<file path="config.mk">
export PLATFORM = ihp-sg13g2
export DESIGN_NAME = ps2_mouse_device_sm
export DESIGN_NICKNAME = d
export VERILOG_FILES = /design/src/rtl/ps2_mouse_device_sm.sv
export SDC_FILE = /design/constraint.sdc
export NUM_CORES = 1
export LEC_CHECK = 0
export BUFFER_PORTS_ARGS = -buffer_cell sg13g2_buf_2
export CAP_MARGIN = 5
export CELL_PAD_IN_SITES_DETAIL_PLACEMENT = 0
export CELL_PAD_IN_SITES_GLOBAL_PLACEMENT = 1
export CORE_ASPECT_RATIO = 0.7
export CORE_UTILIZATION = 35
export DETAILED_ROUTE_END_ITERATION = 8
export PLACE_DENSITY = 0.61
export SLEW_MARGIN = 30
export SYNTH_ARGS = -nofsm -noshare
export SYNTH_HDL_FRONTEND = slang
export SYNTH_SLANG_ARGS = --single-unit
</file>
<file path="constraint.sdc">
create_clock -name CLK -period 4.3 [get_ports CLK]
set_input_delay 0.645 -clock CLK [delete_from_list [all_inputs] [get_ports CLK]]
set_output_delay 0.645 -clock CLK [all_outputs]
set_load 0.02 [all_outputs]
</file>
<file path="src/rtl/ps2_mouse_device_sm.sv">
// Device-side PS/2 mouse responder: answers host commands and streams
// 3-byte movement packets built from saturating signed accumulators.
module ps2_mouse_device_sm #(
    parameter int POWERUP_DELAY = 1000,
    parameter int SAMPLE_PERIOD = 50000,
    parameter int TX_TIMEOUT    = 500000
) (
    input  logic       CLK,
    input  logic       RESET,
    input  logic       BYTE_RX_READY,
    input  logic [7:0] BYTE_RX,
    input  logic       BYTE_RX_ERROR,
    output logic       SEND_BYTE,
    output logic [7:0] BYTE_TO_SEND,
    input  logic       BYTE_SENT,
    input  logic       MOVE_VALID,
    input  logic [8:0] MOVE_DX,
    input  logic [8:0] MOVE_DY,
    input  logic [2:0] BUTTONS,
    output logic       STREAMING,
    output logic [3:0] CURRENT_STATE
);

    typedef enum logic [3:0] {
        S_POWERUP  = 4'd0,
        S_WAIT_AA  = 4'd1,
        S_WAIT_ID  = 4'd2,
        S_IDLE     = 4'd3,
        S_WAIT_RSP = 4'd4,
        S_WAIT_ST  = 4'd5,
        S_WAIT_DX  = 4'd6,
        S_WAIT_DY  = 4'd7
    } state_t;

    typedef enum logic [1:0] {P_NONE, P_RESET, P_ID} pend_t;

    localparam int TMAX = (POWERUP_DELAY > TX_TIMEOUT) ? POWERUP_DELAY : TX_TIMEOUT;
    localparam int TW   = $clog2(TMAX + 1);
    localparam int SW   = $clog2(SAMPLE_PERIOD + 1);

    state_t             state, state_n;
    pend_t              pend, pend_n;
    logic [TW-1:0]      tmr;
    logic [SW-1:0]      samp;
    logic               pkt_seen;
    logic               rx_v, rx_e;
    logic [7:0]         rx_b;
    logic signed [9:0]  acc_x, acc_y, acc_x_n, acc_y_n;
    logic               ovf_x, ovf_y, ovf_x_n, ovf_y_n;
    logic [2:0]         last_btn;
    logic [7:0]         pkt_dx, pkt_dy;
    logic               send_n, stream_n;
    logic [7:0]         byte_n;
    logic               clr_acc, latch_pkt, take_cmd;
    logic               cmd_v, cmd_e;
    logic [7:0]         cmd_b;
    logic               tmo, pu_done, samp_exp, report;

    // A live byte takes precedence over an older latched one.
    assign cmd_v    = BYTE_RX_READY | rx_v;
    assign cmd_e    = BYTE_RX_READY ? BYTE_RX_ERROR : rx_e;
    assign cmd_b    = BYTE_RX_READY ? BYTE_RX : rx_b;
    assign tmo      = (tmr == TW'(TX_TIMEOUT - 1));
    assign pu_done  = (tmr == TW'(POWERUP_DELAY - 1));
    assign samp_exp = (samp == SW'(SAMPLE_PERIOD)) | ~pkt_seen;
    assign report   = (acc_x != '0) | (acc_y != '0) | ovf_x | ovf_y
                    | (BUTTONS != last_btn);
    assign CURRENT_STATE = state;

    function automatic logic signed [9:0] sat(input logic signed [9:0] v);
        if (v > 10'sd255)
            return 10'sd255;
        else if (v < -10'sd256)
            return -10'sd256;
        return v;
    endfunction

    always_comb begin
        state_n   = state;
        pend_n    = pend;
        send_n    = 1'b0;
        byte_n    = BYTE_TO_SEND;
        stream_n  = STREAMING;
        clr_acc   = 1'b0;
        latch_pkt = 1'b0;
        take_cmd  = 1'b0;
        unique case (state)
            S_POWERUP: if (pu_done) begin
                send_n = 1'b1; byte_n = 8'hAA; state_n = S_WAIT_AA;
            end
            S_WAIT_AA: if (BYTE_SENT) begin
                send_n = 1'b1; byte_n = 8'h00; state_n = S_WAIT_ID;
            end else if (tmo) state_n = S_IDLE;
            S_WAIT_ID: if (BYTE_SENT | tmo) state_n = S_IDLE;
            S_IDLE: if (cmd_v) begin
                take_cmd = 1'b1;
                send_n   = 1'b1;
                byte_n   = 8'hFA;
                pend_n   = P_NONE;
                state_n  = S_WAIT_RSP;
                if (cmd_e) byte_n = 8'hFE;
                else begin
                    case (cmd_b)
                        8'hFF: begin stream_n = 1'b0; clr_acc = 1'b1; pend_n = P_RESET; end
                        8'hF4: stream_n = 1'b1;
                        8'hF5: stream_n = 1'b0;
                        8'hF2: pend_n = P_ID;
                        default: byte_n = 8'hFE;
                    endcase
                end
            end else if (STREAMING && samp_exp && report) begin
                latch_pkt = 1'b1;
                send_n    = 1'b1;
                byte_n    = {ovf_y, ovf_x, acc_y[8], acc_x[8], 1'b1, BUTTONS};
                state_n   = S_WAIT_ST;
            end
            S_WAIT_RSP: if (BYTE_SENT) begin
                pend_n = P_NONE;
                case (pend)
                    P_RESET: state_n = S_POWERUP;
                    P_ID:    begin send_n = 1'b1; byte_n = 8'h00; state_n = S_WAIT_ID; end
                    default: state_n = S_IDLE;
                endcase
            end else if (tmo) begin
                pend_n = P_NONE; state_n = S_IDLE;
            end
            // A pending host byte abandons the rest of the packet.
            S_WAIT_ST: if (BYTE_SENT && !cmd_v) begin
                send_n = 1'b1; byte_n = pkt_dx; state_n = S_WAIT_DX;
            end else if (BYTE_SENT | tmo) state_n = S_IDLE;
            S_WAIT_DX: if (BYTE_SENT && !cmd_v) begin
                send_n = 1'b1; byte_n = pkt_dy; state_n = S_WAIT_DY;
            end else if (BYTE_SENT | tmo) state_n = S_IDLE;
            S_WAIT_DY: if (BYTE_SENT | tmo) state_n = S_IDLE;
            default: state_n = S_IDLE;
        endcase
    end

    always_comb begin
        logic signed [9:0] bx, by, sx, sy;
        bx = (clr_acc | latch_pkt) ? 10'sd0 : acc_x;
        by = (clr_acc | latch_pkt) ? 10'sd0 : acc_y;
        sx = bx + $signed({MOVE_DX[8], MOVE_DX});
        sy = by + $signed({MOVE_DY[8], MOVE_DY});
        acc_x_n = MOVE_VALID ? sat(sx) : bx;
        acc_y_n = MOVE_VALID ? sat(sy) : by;
        ovf_x_n = (~(clr_acc | latch_pkt) & ovf_x) | (MOVE_VALID & (sat(sx) != sx));
        ovf_y_n = (~(clr_acc | latch_pkt) & ovf_y) | (MOVE_VALID & (sat(sy) != sy));
    end

    always_ff @(posedge CLK) begin
        if (RESET) begin
            state        <= S_POWERUP;
            pend         <= P_NONE;
            tmr          <= '0;
            samp         <= '0;
            pkt_seen     <= 1'b0;
            rx_v         <= 1'b0;
            rx_e         <= 1'b0;
            rx_b         <= '0;
            acc_x        <= '0;
            acc_y        <= '0;
            ovf_x        <= 1'b0;
            ovf_y        <= 1'b0;
            last_btn     <= '0;
            pkt_dx       <= '0;
            pkt_dy       <= '0;
            SEND_BYTE    <= 1'b0;
            BYTE_TO_SEND <= '0;
            STREAMING    <= 1'b0;
        end else begin
            state        <= state_n;
            pend         <= pend_n;
            tmr          <= (state_n != state) ? '0 : tmr + 1'b1;
            SEND_BYTE    <= send_n;
            BYTE_TO_SEND <= byte_n;
            STREAMING    <= stream_n;
            acc_x        <= acc_x_n;
            acc_y        <= acc_y_n;
            ovf_x        <= ovf_x_n;
            ovf_y        <= ovf_y_n;
            if (take_cmd) rx_v <= 1'b0;
            else if (BYTE_RX_READY) begin
                rx_v <= 1'b1;
                rx_e <= BYTE_RX_ERROR;
                rx_b <= BYTE_RX;
            end
            if (latch_pkt) begin
                samp     <= '0;
                pkt_seen <= 1'b1;
                last_btn <= BUTTONS;
                pkt_dx   <= acc_x[7:0];
                pkt_dy   <= acc_y[7:0];
            end else if (samp != SW'(SAMPLE_PERIOD)) begin
                samp <= samp + 1'b1;
            end
        end
    end

endmodule

</file>
* After elaboration in Yosys (flattened, before gate mapping)
Index checks and enable logic that the tools add are counted.
Operators by class: add/subtract/negate cells 4, magnitude comparators 4, eq/ne operators 30, multiplexer cells 61, bitwise gates (word level) 17, reduce and logical (&&, ||, !) cells 20
Operators by type and width (number):
- $mux W10 | 10
- $mux W8 | 9
- $pmux W8 S6 | 1
- $mux W4 | 9
- $eq A8 B8 Y1 const B | 4
- $pmux W4 S7 | 1
- $add A10 B9 Y10 | 2
- $gt A10 B9 Y1 const B | 2
- $lt A10 B9 Y1 const B | 2
- $mux W1 | 20
- $ne A10 B10 Y1 | 2
- $reduce_bool A10 Y1 | 2
- $add A19 B1 Y19 const B | 1
- $eq A19 B10 Y1 const B | 1
- $eq A19 B19 Y1 const B | 1
- $add A16 B1 Y16 const B | 1
- $eq A16 B16 Y1 const B | 1
- $eq A4 B3 Y1 const B | 4
- $ne A16 B16 Y1 const B | 1
- $ne A2 B2 Y1 const B | 7
- $pmux W2 S2 | 3
- $reduce_or A2 Y1 | 6
- $or A1 B1 Y1 | 10
- $eq A4 B2 Y1 const B | 2
- 21 further kinds | 34
Word-level totals: flip-flop bits (word level) 103, input port bits 35, output and inout bits 14

* Longest topological paths before layout
Gate-level depths: netlist of run 1.
depth after elaboration 19, gate-level depth with buffers 15, mapped depth without buffers 11

* Worst setup path after synthesis of run 1
OpenSTA, ideal clock, no wires.
path kind input to register, from in BYTE_RX_READY, to reg acc_x[0], library setup time 126 ps, data arrival time 2235 ps, path slack 1939 ps, cell stages on the path 13, cells stage by stage buf_4 mux2_1 nor3_1 o21ai_1 a221oi_1 buf_2 a21oi_2 nor4_2 or3_2 nand3_1 nand3_1 buf_8 nand3_1
On the way: longest elaborated chain between the ends 14, elaborated cells on any way between the ends 20, those cells by class add/sub (1); order compare (2); eq/ne (1); mux (14); bitwise (2)
RTL lines:
- start, declared | line 10 | input logic BYTE_RX_READY,
- $mux W8
- $eq A8 B8 Y1 | line 103 | case (cmd_b)
- $mux W1 | line 103
- $mux W1 | line 101 | if (cmd_e) byte_n = 8'hFE;
- $mux W1 | line 95 | S_IDLE: if (cmd_v) begin
- $mux W1 | line 87 | unique case (state)
- $or A1 B1 Y1 * | line 141 | bx = (clr_acc | latch_pkt) ? 10'sd0 : acc_x;
- $mux W10 * | line 141
- $add A10 B9 Y10 | line 143 | sx = bx + $signed({MOVE_DX[8], MOVE_DX});
- $lt A10 B9 Y1 | line 73 | else if (v < -10'sd256)
- $mux W1 | line 73
- $mux W1 | line 71 | if (v > 10'sd255)
- $mux W10 | line 75 | return v;
- $mux W10 * | line 145 | acc_x_n = MOVE_VALID ? sat(sx) : bx;
- end signal, assigned | line 178 | acc_x <= acc_x_n;
- end, declared | line 48 | logic signed [9:0] acc_x, acc_y, acc_x_n, acc_y_n;
Every way passes the cells marked *; elsewhere a longest branch is shown, timed or not. A chain may end at the register's enable or synchronous reset.

* Final worst setup path of run 1
Ends and elaborated chain as after synthesis.

==> flow_metrics.env, run 1 <==
export IMPL_status="complete, but fails checks"
export IMPL_failed_checks="max-fanout violations"
export IMPL_start_util_pct=35.8
export IMPL_cts_buffers_inserted=17
export IMPL_cts_tree="done"
export IMPL_whs_path_depth=2
export IMPL_clk_latency_ps=300
export IMPL_ys_ff_latch=102
export IMPL_synth_area_um2=11900
export IMPL_antenna_left=0
export IMPL_finalSetupViolations=0
export IMPL_port_buffers=47
export IMPL_cp_cell_sequence="buf_2, buf_1, buf_1, nor2_1, nor2_1, nor2_1, a221oi_1, a21oi_2, nor4_2, or3_2, nand3_1, nand3_1, nand3_1"
export IMPL_num_vias=5868
export IMPL_dp_hpwl_um=20500
export IMPL_die_area_um2=48500
export IMPL_cpMaxStageDelayCell="a221oi_1"
export IMPL_layout_drive_gt1_share_pct=7.65
export IMPL_cap_viol_max_count=0
export IMPL_routed_wl_metal4_um=318
export IMPL_r2r_start="samp[8]"
export IMPL_worstPathMaxFanout=8
export IMPL_dpl_worst_slack_ps=1290
export IMPL_max_slew_margin_pct=76.7
export IMPL_drv_fanout=1
export IMPL_finalWirelength_um=25400
export IMPL_r2r_setup_slack_ps=1700
export IMPL_cp_slowest_stage_delay_ps=350
export IMPL_reg2reg_to="acc_x[0]"
export IMPL_synth_common_cells="nor2_1 (107), dfrbpq_1 (102), nand2_1 (74), a21oi_1 (53), o21ai_1 (45)"
export IMPL_clk_pin_slew_ps=30
export IMPL_hold_viol_final=0
export IMPL_syn_to_final_growth_pct=14.8
export IMPL_hold_class="reg -> reg"
export IMPL_fp_dieW_um=256
export IMPL_min_period_ps=2740
export IMPL_place_area_um2=12900
export IMPL_peakVddDrop_mv=2.30
export IMPL_ff2ff_path_depth=11
export IMPL_ys_top_cells_by_area="dfrbpq_1 (42%), nor2_1 (6.5%), nand2_1 (4.5%), xnor2_1 (4.4%), a21oi_1 (4.0%)"
export IMPL_ios=49
export IMPL_cts_sinks=102
export IMPL_yosys_most_used_dff="dfrbpq_1"
export IMPL_crit_type="in -> reg"
export IMPL_gp_congestion=0.470
export IMPL_avgViaCountPerCell=5.98
export IMPL_synthCells=820
export IMPL_track_usage_pct=7.04
export IMPL_cts_resized=0
export IMPL_wire_per_inst_um=25.9
export IMPL_grt_max_degree=17
export IMPL_drt_iter0_markers=314
export IMPL_critPathRequiredTime_ps=4470
export IMPL_path_buf_inv=3
export IMPL_drc=0
export IMPL_p_leak_nw=1270
export IMPL_antennaDiodeCount=0
export IMPL_setup_ws_ps=1560
export IMPL_yosysTopAreaCell="dfrbpq_1"
export IMPL_cp_top_family="simple AND/OR/NAND/NOR gates"
export IMPL_final_util_pct=41.1
export IMPL_yosysWarnings=1
export IMPL_synth_area_per_cell_um2=14.6
export IMPL_min_to="pkt_seen"
export IMPL_nNetsFinal=1008
export IMPL_power_mw=2.57
export IMPL_clockRootBuffer="buf_8"
export IMPL_arrival_ps=2910
export IMPL_period_share_pct=63.6
export IMPL_postCtsHoldBufs=0
export IMPL_postCtsSetupBuffers=0
export IMPL_post_route_cell_area_um2=13700
export IMPL_clockBufferDepth=2
export IMPL_synth_distinct_cells=38
export IMPL_overflow=0
export IMPL_antenna_found_initial=0
export IMPL_dr_pass1_iters=4
export IMPL_worst_slew_pin_slew_ps=583
export IMPL_start_kind="primary input"
export IMPL_ys_seq_area_share_pct=41.9
export IMPL_grt_pass1_vias=6130
export IMPL_synth_most_common_cell="nor2_1"
export IMPL_rsz0062_at_grt="false"
export IMPL_hold_start="pkt_seen"
export IMPL_die_h_um=190
export IMPL_tns_ps=0
export IMPL_drt_metal2_wl_um=11800
export IMPL_htreeDepth=4
export IMPL_core_area_um2=33300
export IMPL_wl_metal3_um=13300
export IMPL_end_kind="flip-flop"
export IMPL_fmax_mhz=365
export IMPL_powerDensity_nw_per_um2=187
export IMPL_drv_slew=0
export IMPL_grt_pass1_wl_um=39700
export IMPL_skew_ps=5.79
export IMPL_tap_cells=0
export IMPL_synth_top_cell_area_share_pct=41.9
export IMPL_fp_row_count=40
-- cell type report --
cell class                 count  area, µm²
clock buffer                  17        749
tie                          103        748
inverter                      28        152
clock inverter                10       54.4
multi-input combinational    629       6250
timing repair buffer          92        753
fill                        2141      19600
sequential                   102       5000
-- worst max-delay path by stage --
stage	slack, ps	endpoint	from	cells after the start
6_report	1560	acc_x[0]	BYTE_RX_READY	13
5_1_grt	1380	acc_x[0]	BYTE_RX_READY	13
4_1_cts	1620	acc_y[5]	BYTE_RX_READY	14
3_5_place_dp	1290	acc_x[0]	BYTE_RX_READY	13
3_3_place_gp	1390	acc_x[0]	BYTE_RX_READY	13
2_1_floorplan	1940	acc_x[0]	BYTE_RX_READY	13
-- tightest hold or removal path: cells and delay by family (launching register included) --
family	cells	cell delay, ps
buffers and inverters	1	30
DFF	1	180
AOI/OAI and AO/OA	1	50
-- metrics by stage --
stage / hold slack [ps] / cells
final: 296 / 981
after global placement: 285 / 954
after CTS: 299 / 981
after floorplan: 271 / 921
after detailed placement: 290 / 954
after global routing: 314 / 981
-- metal layers --
layer / GRT usage (%) / share of wire (%) / vias up
Metal5: 0 / 0.13 / -
Metal4: 0 / 1.3 / 6
Metal3: 13.4 / 52 / 70
Metal2: 14.8 / 46 / 2691
Metal1: - / - / 3101
-- power breakdown --
group	total, mW	internal [mW]	switching (mW)
combinational	0.318	0.134	0.185
clock	0.858	0.564	0.293
sequential	1.39	1.34	0.0488
-- state kept, by name, indices dropped and copies added, names as in the netlist, 8 cells and up --
name and cells:
acc_x 10, rx_b 8, acc_y 10, pkt_dx 8, tmr 19, pkt_dy 8, samp 16, BYTE_TO_SEND 8
-- cells by family (layout without fill, tap and decap cells) --
logic type / after synthesis / count (layout) / synth area share (%)
mux: 23 / 23 / 3.50
simple gates: 408 / 408 / 30.1
other cells: 2 / 103 / 0.122
xor+xnor: 55 / 55 / 6.69
buf+inv: 87 / 147 / 5.67
flops: 102 / 102 / 41.9
compound gates: 143 / 143 / 12.1
-- placed cells by master (no fill, tap or decap), types with 6 or more instances in the layout --
master	instances
o21ai_1	45
mux2_1	23
nor4_1	18
xnor2_1	36
nand2b_1	11
a21oi_1	53
buf_2	47
buf_1	45
and3_1	7
nand2_1	74
a21o_1	9
nand3b_1	6
buf_16	16
nor2_1	107
tiehi	102
and2_1	23
nor3_1	38
or2_1	9
xor2_1	19
nand3_1	39
a22oi_1	23
nand4_1	18
nor2b_1	38
inv_1	38
a221oi_1	12
dfrbpq_1	102
Note: power is estimated with default switching activity, not from simulation.
==> run 2: changes to the inputs <==
- clock period: 4.3 -> 2.85 ns (I/O delays scaled with it)
==> flow_metrics.env, run 2 (synthesized netlist as in run 1, its figures left out) <==
export IMPL_finalSetupViolations=0
export IMPL_period_share_pct=88.8
export IMPL_core_area_um2=33300
export IMPL_finalWirelength_um=25700
export IMPL_postCtsSetupBuffers=0
export IMPL_grt_pass1_vias=6131
export IMPL_cts_buffers_inserted=17
export IMPL_wire_per_inst_um=26.0
export IMPL_status="complete, but fails checks"
export IMPL_die_h_um=190
export IMPL_die_area_um2=48500
export IMPL_gp_congestion=0.482
export IMPL_start_util_pct=35.8
export IMPL_drc=0
export IMPL_syn_to_final_growth_pct=15.4
export IMPL_rsz0062_at_grt="false"
export IMPL_clockRootBuffer="buf_8"
export IMPL_drv_slew=0
export IMPL_min_to="pkt_seen"
export IMPL_grt_pass1_wl_um=40200
export IMPL_nNetsFinal=1018
export IMPL_postCtsHoldBufs=0
export IMPL_ios=49
export IMPL_worstPathMaxFanout=7
export IMPL_fp_row_count=40
export IMPL_reg2reg_to="acc_x[0]"
export IMPL_whs_path_depth=2
export IMPL_r2r_start="acc_y[2]"
export IMPL_tap_cells=0
export IMPL_critPathRequiredTime_ps=3030
export IMPL_clk_latency_ps=310
export IMPL_track_usage_pct=7.20
export IMPL_cap_viol_max_count=0
export IMPL_max_slew_margin_pct=85.8
export IMPL_clockBufferDepth=2
export IMPL_drv_fanout=1
export IMPL_cts_sinks=102
export IMPL_placedCellCount=964
export IMPL_layout_drive_gt1_share_pct=7.67
export IMPL_dp_hpwl_um=21000
export IMPL_hold_viol_final=0
export IMPL_grt_max_degree=17
export IMPL_num_vias=5857
export IMPL_arrival_ps=2710
export IMPL_final_cell_mix="nor2_1 (107), dfrbpq_1 (102), tiehi (102), nand2_1 (74), buf_1 (54)"
export IMPL_reg_top3="tmr x19, samp x16"
export IMPL_overflow=0
export IMPL_htreeDepth=4
export IMPL_avgViaCountPerCell=5.91
export IMPL_cts_resized=0
export IMPL_skew_ps=8.58
export IMPL_largest_reg_flops=19
export IMPL_fmax_mhz=395
export IMPL_fin_cells=991
export IMPL_worst_slew_pin_slew_ps=357
export IMPL_hold_start="pkt_seen"
export IMPL_p_leak_nw=1260
export IMPL_min_period_ps=2530
export IMPL_start_kind="flip-flop"
export IMPL_port_buffers=47
export IMPL_ff2ff_path_depth=11
export IMPL_mostFrequentLayoutCell="nor2_1"
export IMPL_largest_register="tmr"
export IMPL_fp_dieW_um=256
export IMPL_powerDensity_nw_per_um2=283
export IMPL_tns_ps=0
export IMPL_end_kind="flip-flop"
export IMPL_post_route_cell_area_um2=13800
export IMPL_hold_class="reg -> reg"
export IMPL_r2r_setup_slack_ps=320
export IMPL_failed_checks="max-fanout violations"
export IMPL_antenna_found_initial=0
export IMPL_antennaDiodeCount=0
export IMPL_dr_pass1_iters=4
export IMPL_place_area_um2=13000
export IMPL_crit_type="reg -> reg"
export IMPL_antenna_left=0
export IMPL_nFillCells=2150
export IMPL_peakVddDrop_mv=4.41
export IMPL_drt_iter0_markers=288
export IMPL_clk_pin_slew_ps=30
export IMPL_cts_tree="done"
run 2: through the flow:
stage,utilization [%],power (mW),hold WS [ps],setup WS [ps]
after global placement,38.9,2.61,288,397
final,41.4,3.90,294,320
after CTS,41.4,3.92,299,396
after global routing,41.4,4.05,296,178
after detailed placement,38.9,2.61,291,284
after floorplan,-,2.47,271,706
run 2: layer usage:
layer   share of wire, %  vias to the layer above  wire [µm]  GRT usage (%)
Metal1                 -                     3126          -              -
Metal2                46                     2630      11700           15.3
Metal3                52                       98      13300           13.6
Metal4               2.5                        3        635              0
Metal5              0.10                        -         26              0
run 2: area by class of cell:
class	count	area, µm²	area share [%]
tie cells	103	748	5.43
inverters	28	152	1.11
clock buffers	17	749	5.44
repair buffers	102	827	6.01
flip-flops and latches	102	5000	36.3
multi-input cells	629	6250	45.4
clock inverters	10	54.4	0.395
run 2: where the power goes:
part           total [mW]  switching [mW]  internal (mW)
combinational       0.519           0.309          0.209
clock                1.30           0.444          0.851
sequential           2.08          0.0585           2.02
run 2: worst max path at each step:
stage,end,slack (ps),startpoint,cells past startpoint
2_1_floorplan,acc_x[0],710,BYTE_RX_READY,13
3_3_place_gp,acc_x[0],400,BYTE_RX_READY,12
4_1_cts,acc_x[0],400,acc_y[2],11
5_1_grt,acc_x[0],180,samp[8],11
3_5_place_dp,acc_x[0],280,BYTE_RX_READY,12
6_report,acc_x[0],320,acc_y[2],11
run 2: critical path, cell delays in order, from the launching register on:
cell	delay (ps)
dfrbpq_1	260
nor4_1	360
nand4_1	180
or4_1	270
nand4_1	160
nand2_1	150
nor4_1	250
nor4_2	130
or3_2	220
nand3_1	90
nand3_1	250
nand3_1	80
==> run 3: changes to the inputs <==
- ABC_AREA: default -> 1
- PLACE_DENSITY: 0.61 -> 0.62
==> flow_metrics.env, run 3 <==
export IMPL_cp_top_family="simple AND/OR/NAND/NOR gates"
export IMPL_fp_row_count=38
export IMPL_yosys_most_used_dff="dfrbpq_1"
export IMPL_drv_slew=0
export IMPL_clockRootBuffer="buf_8"
export IMPL_ys_ff_latch=102
export IMPL_path_buf_inv=4
export IMPL_start_kind="primary input"
export IMPL_cap_viol_max_count=0
export IMPL_multi_input_area_um2=5130
export IMPL_cp_slowest_stage_delay_ps=130
export IMPL_grt_max_degree=17
export IMPL_fmax_mhz=387
export IMPL_hold_viol_final=0
export IMPL_worstPathMaxFanout=8
export IMPL_nNetsFinal=1049
export IMPL_synth_most_common_cell="nor2_1"
export IMPL_ys_seq_area_share_pct=45.4
export IMPL_worst_slew_pin_slew_ps=345
export IMPL_finalSetupViolations=0
export IMPL_p_leak_nw=1100
export IMPL_placedCellCount=985
export IMPL_antenna_left=0
export IMPL_grt_pass1_vias=5707
export IMPL_synth_area_per_cell_um2=13.8
export IMPL_avgViaCountPerCell=5.25
export IMPL_fin_cells=1022
export IMPL_max_slew_margin_pct=86.2
export IMPL_synth_distinct_cells=34
export IMPL_cts_tree="done"
export IMPL_syn_to_final_growth_pct=21.1
export IMPL_failed_checks="max-fanout violations"
export IMPL_grt_pass1_wl_um=34200
export IMPL_dp_hpwl_um=17200
export IMPL_die_area_um2=45300
export IMPL_cts_buffers_inserted=17
export IMPL_min_period_ps=2580
export IMPL_synth_top_cell_area_share_pct=45.4
export IMPL_track_usage_pct=6.37
export IMPL_crit_path_frequent_cell="nand2_2"
export IMPL_layout_drive_gt1_share_pct=13.4
export IMPL_fp_dieW_um=247
export IMPL_status="complete, but fails checks"
export IMPL_largest_reg_flops=19
export IMPL_ios=49
export IMPL_crit_type="in -> reg"
export IMPL_synthCells=799
export IMPL_hold_class="reg -> reg"
export IMPL_antennaDiodeCount=0
export IMPL_yosysTopAreaCell="dfrbpq_1"
export IMPL_clk_latency_ps=300
export IMPL_ys_top_cells_by_area="dfrbpq_1 (45%), nor2_1 (7.9%), nand2_1 (6.7%), a21oi_1 (5.0%), inv_1 (4.7%)"
export IMPL_seq_area_um2=5000
export IMPL_finalWirelength_um=21400
export IMPL_gp_congestion=0.469
export IMPL_drc=0
export IMPL_drt_iter0_markers=176
export IMPL_reg_top3="tmr x19, samp x16"
export IMPL_yosysWarnings=1
export IMPL_port_buffers=47
export IMPL_mostFrequentLayoutCell="nor2_1"
export IMPL_wire_per_inst_um=21.0
export IMPL_overflow=0
export IMPL_dr_pass1_iters=4
export IMPL_clockBufferDepth=2
export IMPL_tns_ps=0
export IMPL_period_share_pct=90.7
export IMPL_start_util_pct=36.2
export IMPL_antenna_found_initial=0
export IMPL_drv_fanout=1
export IMPL_cts_sinks=102
export IMPL_synth_common_cells="nor2_1 (120), dfrbpq_1 (102), nand2_1 (101), inv_1 (94), a21oi_1 (61)"
export IMPL_r2r_setup_slack_ps=280
export IMPL_cpMaxStageDelayCell="o21ai_1"
export IMPL_largest_register="tmr"
export IMPL_num_vias=5361
export IMPL_synth_area_um2=11000
export IMPL_powerDensity_nw_per_um2=293
export IMPL_arrival_ps=2760
export IMPL_die_h_um=183
export IMPL_tap_cells=0
export IMPL_final_cell_mix="nor2_1 (115), tiehi (102), inv_1 (100), dfrbpq_1 (99), nand2_1 (97)"
export IMPL_core_area_um2=30300
export IMPL_critPathRequiredTime_ps=3020
export IMPL_skew_ps=7.18
export IMPL_clk_pin_slew_ps=30
export IMPL_end_kind="flip-flop"
export IMPL_peakVddDrop_mv=4.94
export IMPL_htreeDepth=4
export IMPL_nFillCells=1950
==> run 3: cell count changes in the layout (fill, tap and decap cells not counted), moves of 12 or more <==
cell and delta:
a22oi_1 -19, nor4_1 -12, mux2_1 -23, and2_1 -15
xnor2_1 -20, nand2_2 +32, nand2_1 +23, buf_1 +16
inv_1 +62, nand3_1 +17, nand4_1 -12, xor2_1 -16
==> run 3: worst register-to-register path, delay by kind of cell, from the launching register on <==
| kind | cells | stage delay, ps |
|---|---|---|
| compound gates | 1 | 140 |
| xor+xnor | 1 | 180 |
| buf+inv | 3 | 280 |
| flops | 1 | 190 |
| simple gates | 25 | 1650 |
==> run 3: final timing paths <==
kind | to | start | cells past startpoint
min reg2reg | tmr[0] | tmr[0] | 1
max reg2reg | acc_x[5] | acc_x[0] | 30
max | acc_x[5] | BYTE_RX_READY | 31
min | tmr[0] | tmr[0] | 1
==> run 3: what timing repair did <==
item | 4_1_cts | 5_1_grt
endpoints found under the setup margin | 0 | 20
setup buffers | 0 | 10
hold buffers | 0 | 0
resized for setup | 0 | 23
==> run 3: per-stage QoR <==
stage	utilization, %	worst slack [ps]	hold WS, ps	total power [mW]	instance area, µm²
6_report	43.9	266	269	3.90	13300
5_1_grt	43.9	-7.93	294	4.06	13300
4_1_cts	43.4	61.2	272	3.91	13200
3_5_place_dp	40.7	-112	263	2.60	12400
3_3_place_gp	40.7	-36.7	255	2.59	12400
2_1_floorplan	-	225	243	2.45	11700
==> run 3: kinds of logic (layout without fill, tap and decap cells) <==
kind of cell / after synthesis / in the layout / share of synthesized area [%]
AO/OA/AOI/OAI: 138 / 138 / 12.3
XOR/XNOR: 19 / 19 / 2.51
buffers and inverters: 127 / 249 / 8.23
flip-flops: 102 / 102 / 45.4
other: 2 / 103 / 0.132
AND/OR/NAND/NOR: 411 / 411 / 31.4
==> run 3: cell type report <==
type                    count  share of cell area (%)
multi-input cells         568                    38.5
flip-flops and latches    102                    37.6
repair buffers            126                    8.26
clock buffers              17                    5.63
tie cells                 103                    5.61
inverters                  96                    4.03
clock inverters            10                   0.409
==> run 3: where the power goes <==
| group | switching [mW] | internal, mW | total (mW) |
|---|---|---|---|
| logic | 0.323 | 0.218 | 0.541 |
| registers | 0.0307 | 2.03 | 2.07 |
| clock network | 0.441 | 0.851 | 1.29 |
| total | 0.795 | 3.10 | 3.90 |
==> run 3: routing by layer <==
metal / wire [µm] / GRT usage, % / up-vias
Metal1: - / - / 3011
Metal2: 10800 / 14.3 / 2312
Metal3: 10400 / 11.4 / 38
Metal4: 258 / 0 / 0
Metal5: 0 / 0 / -
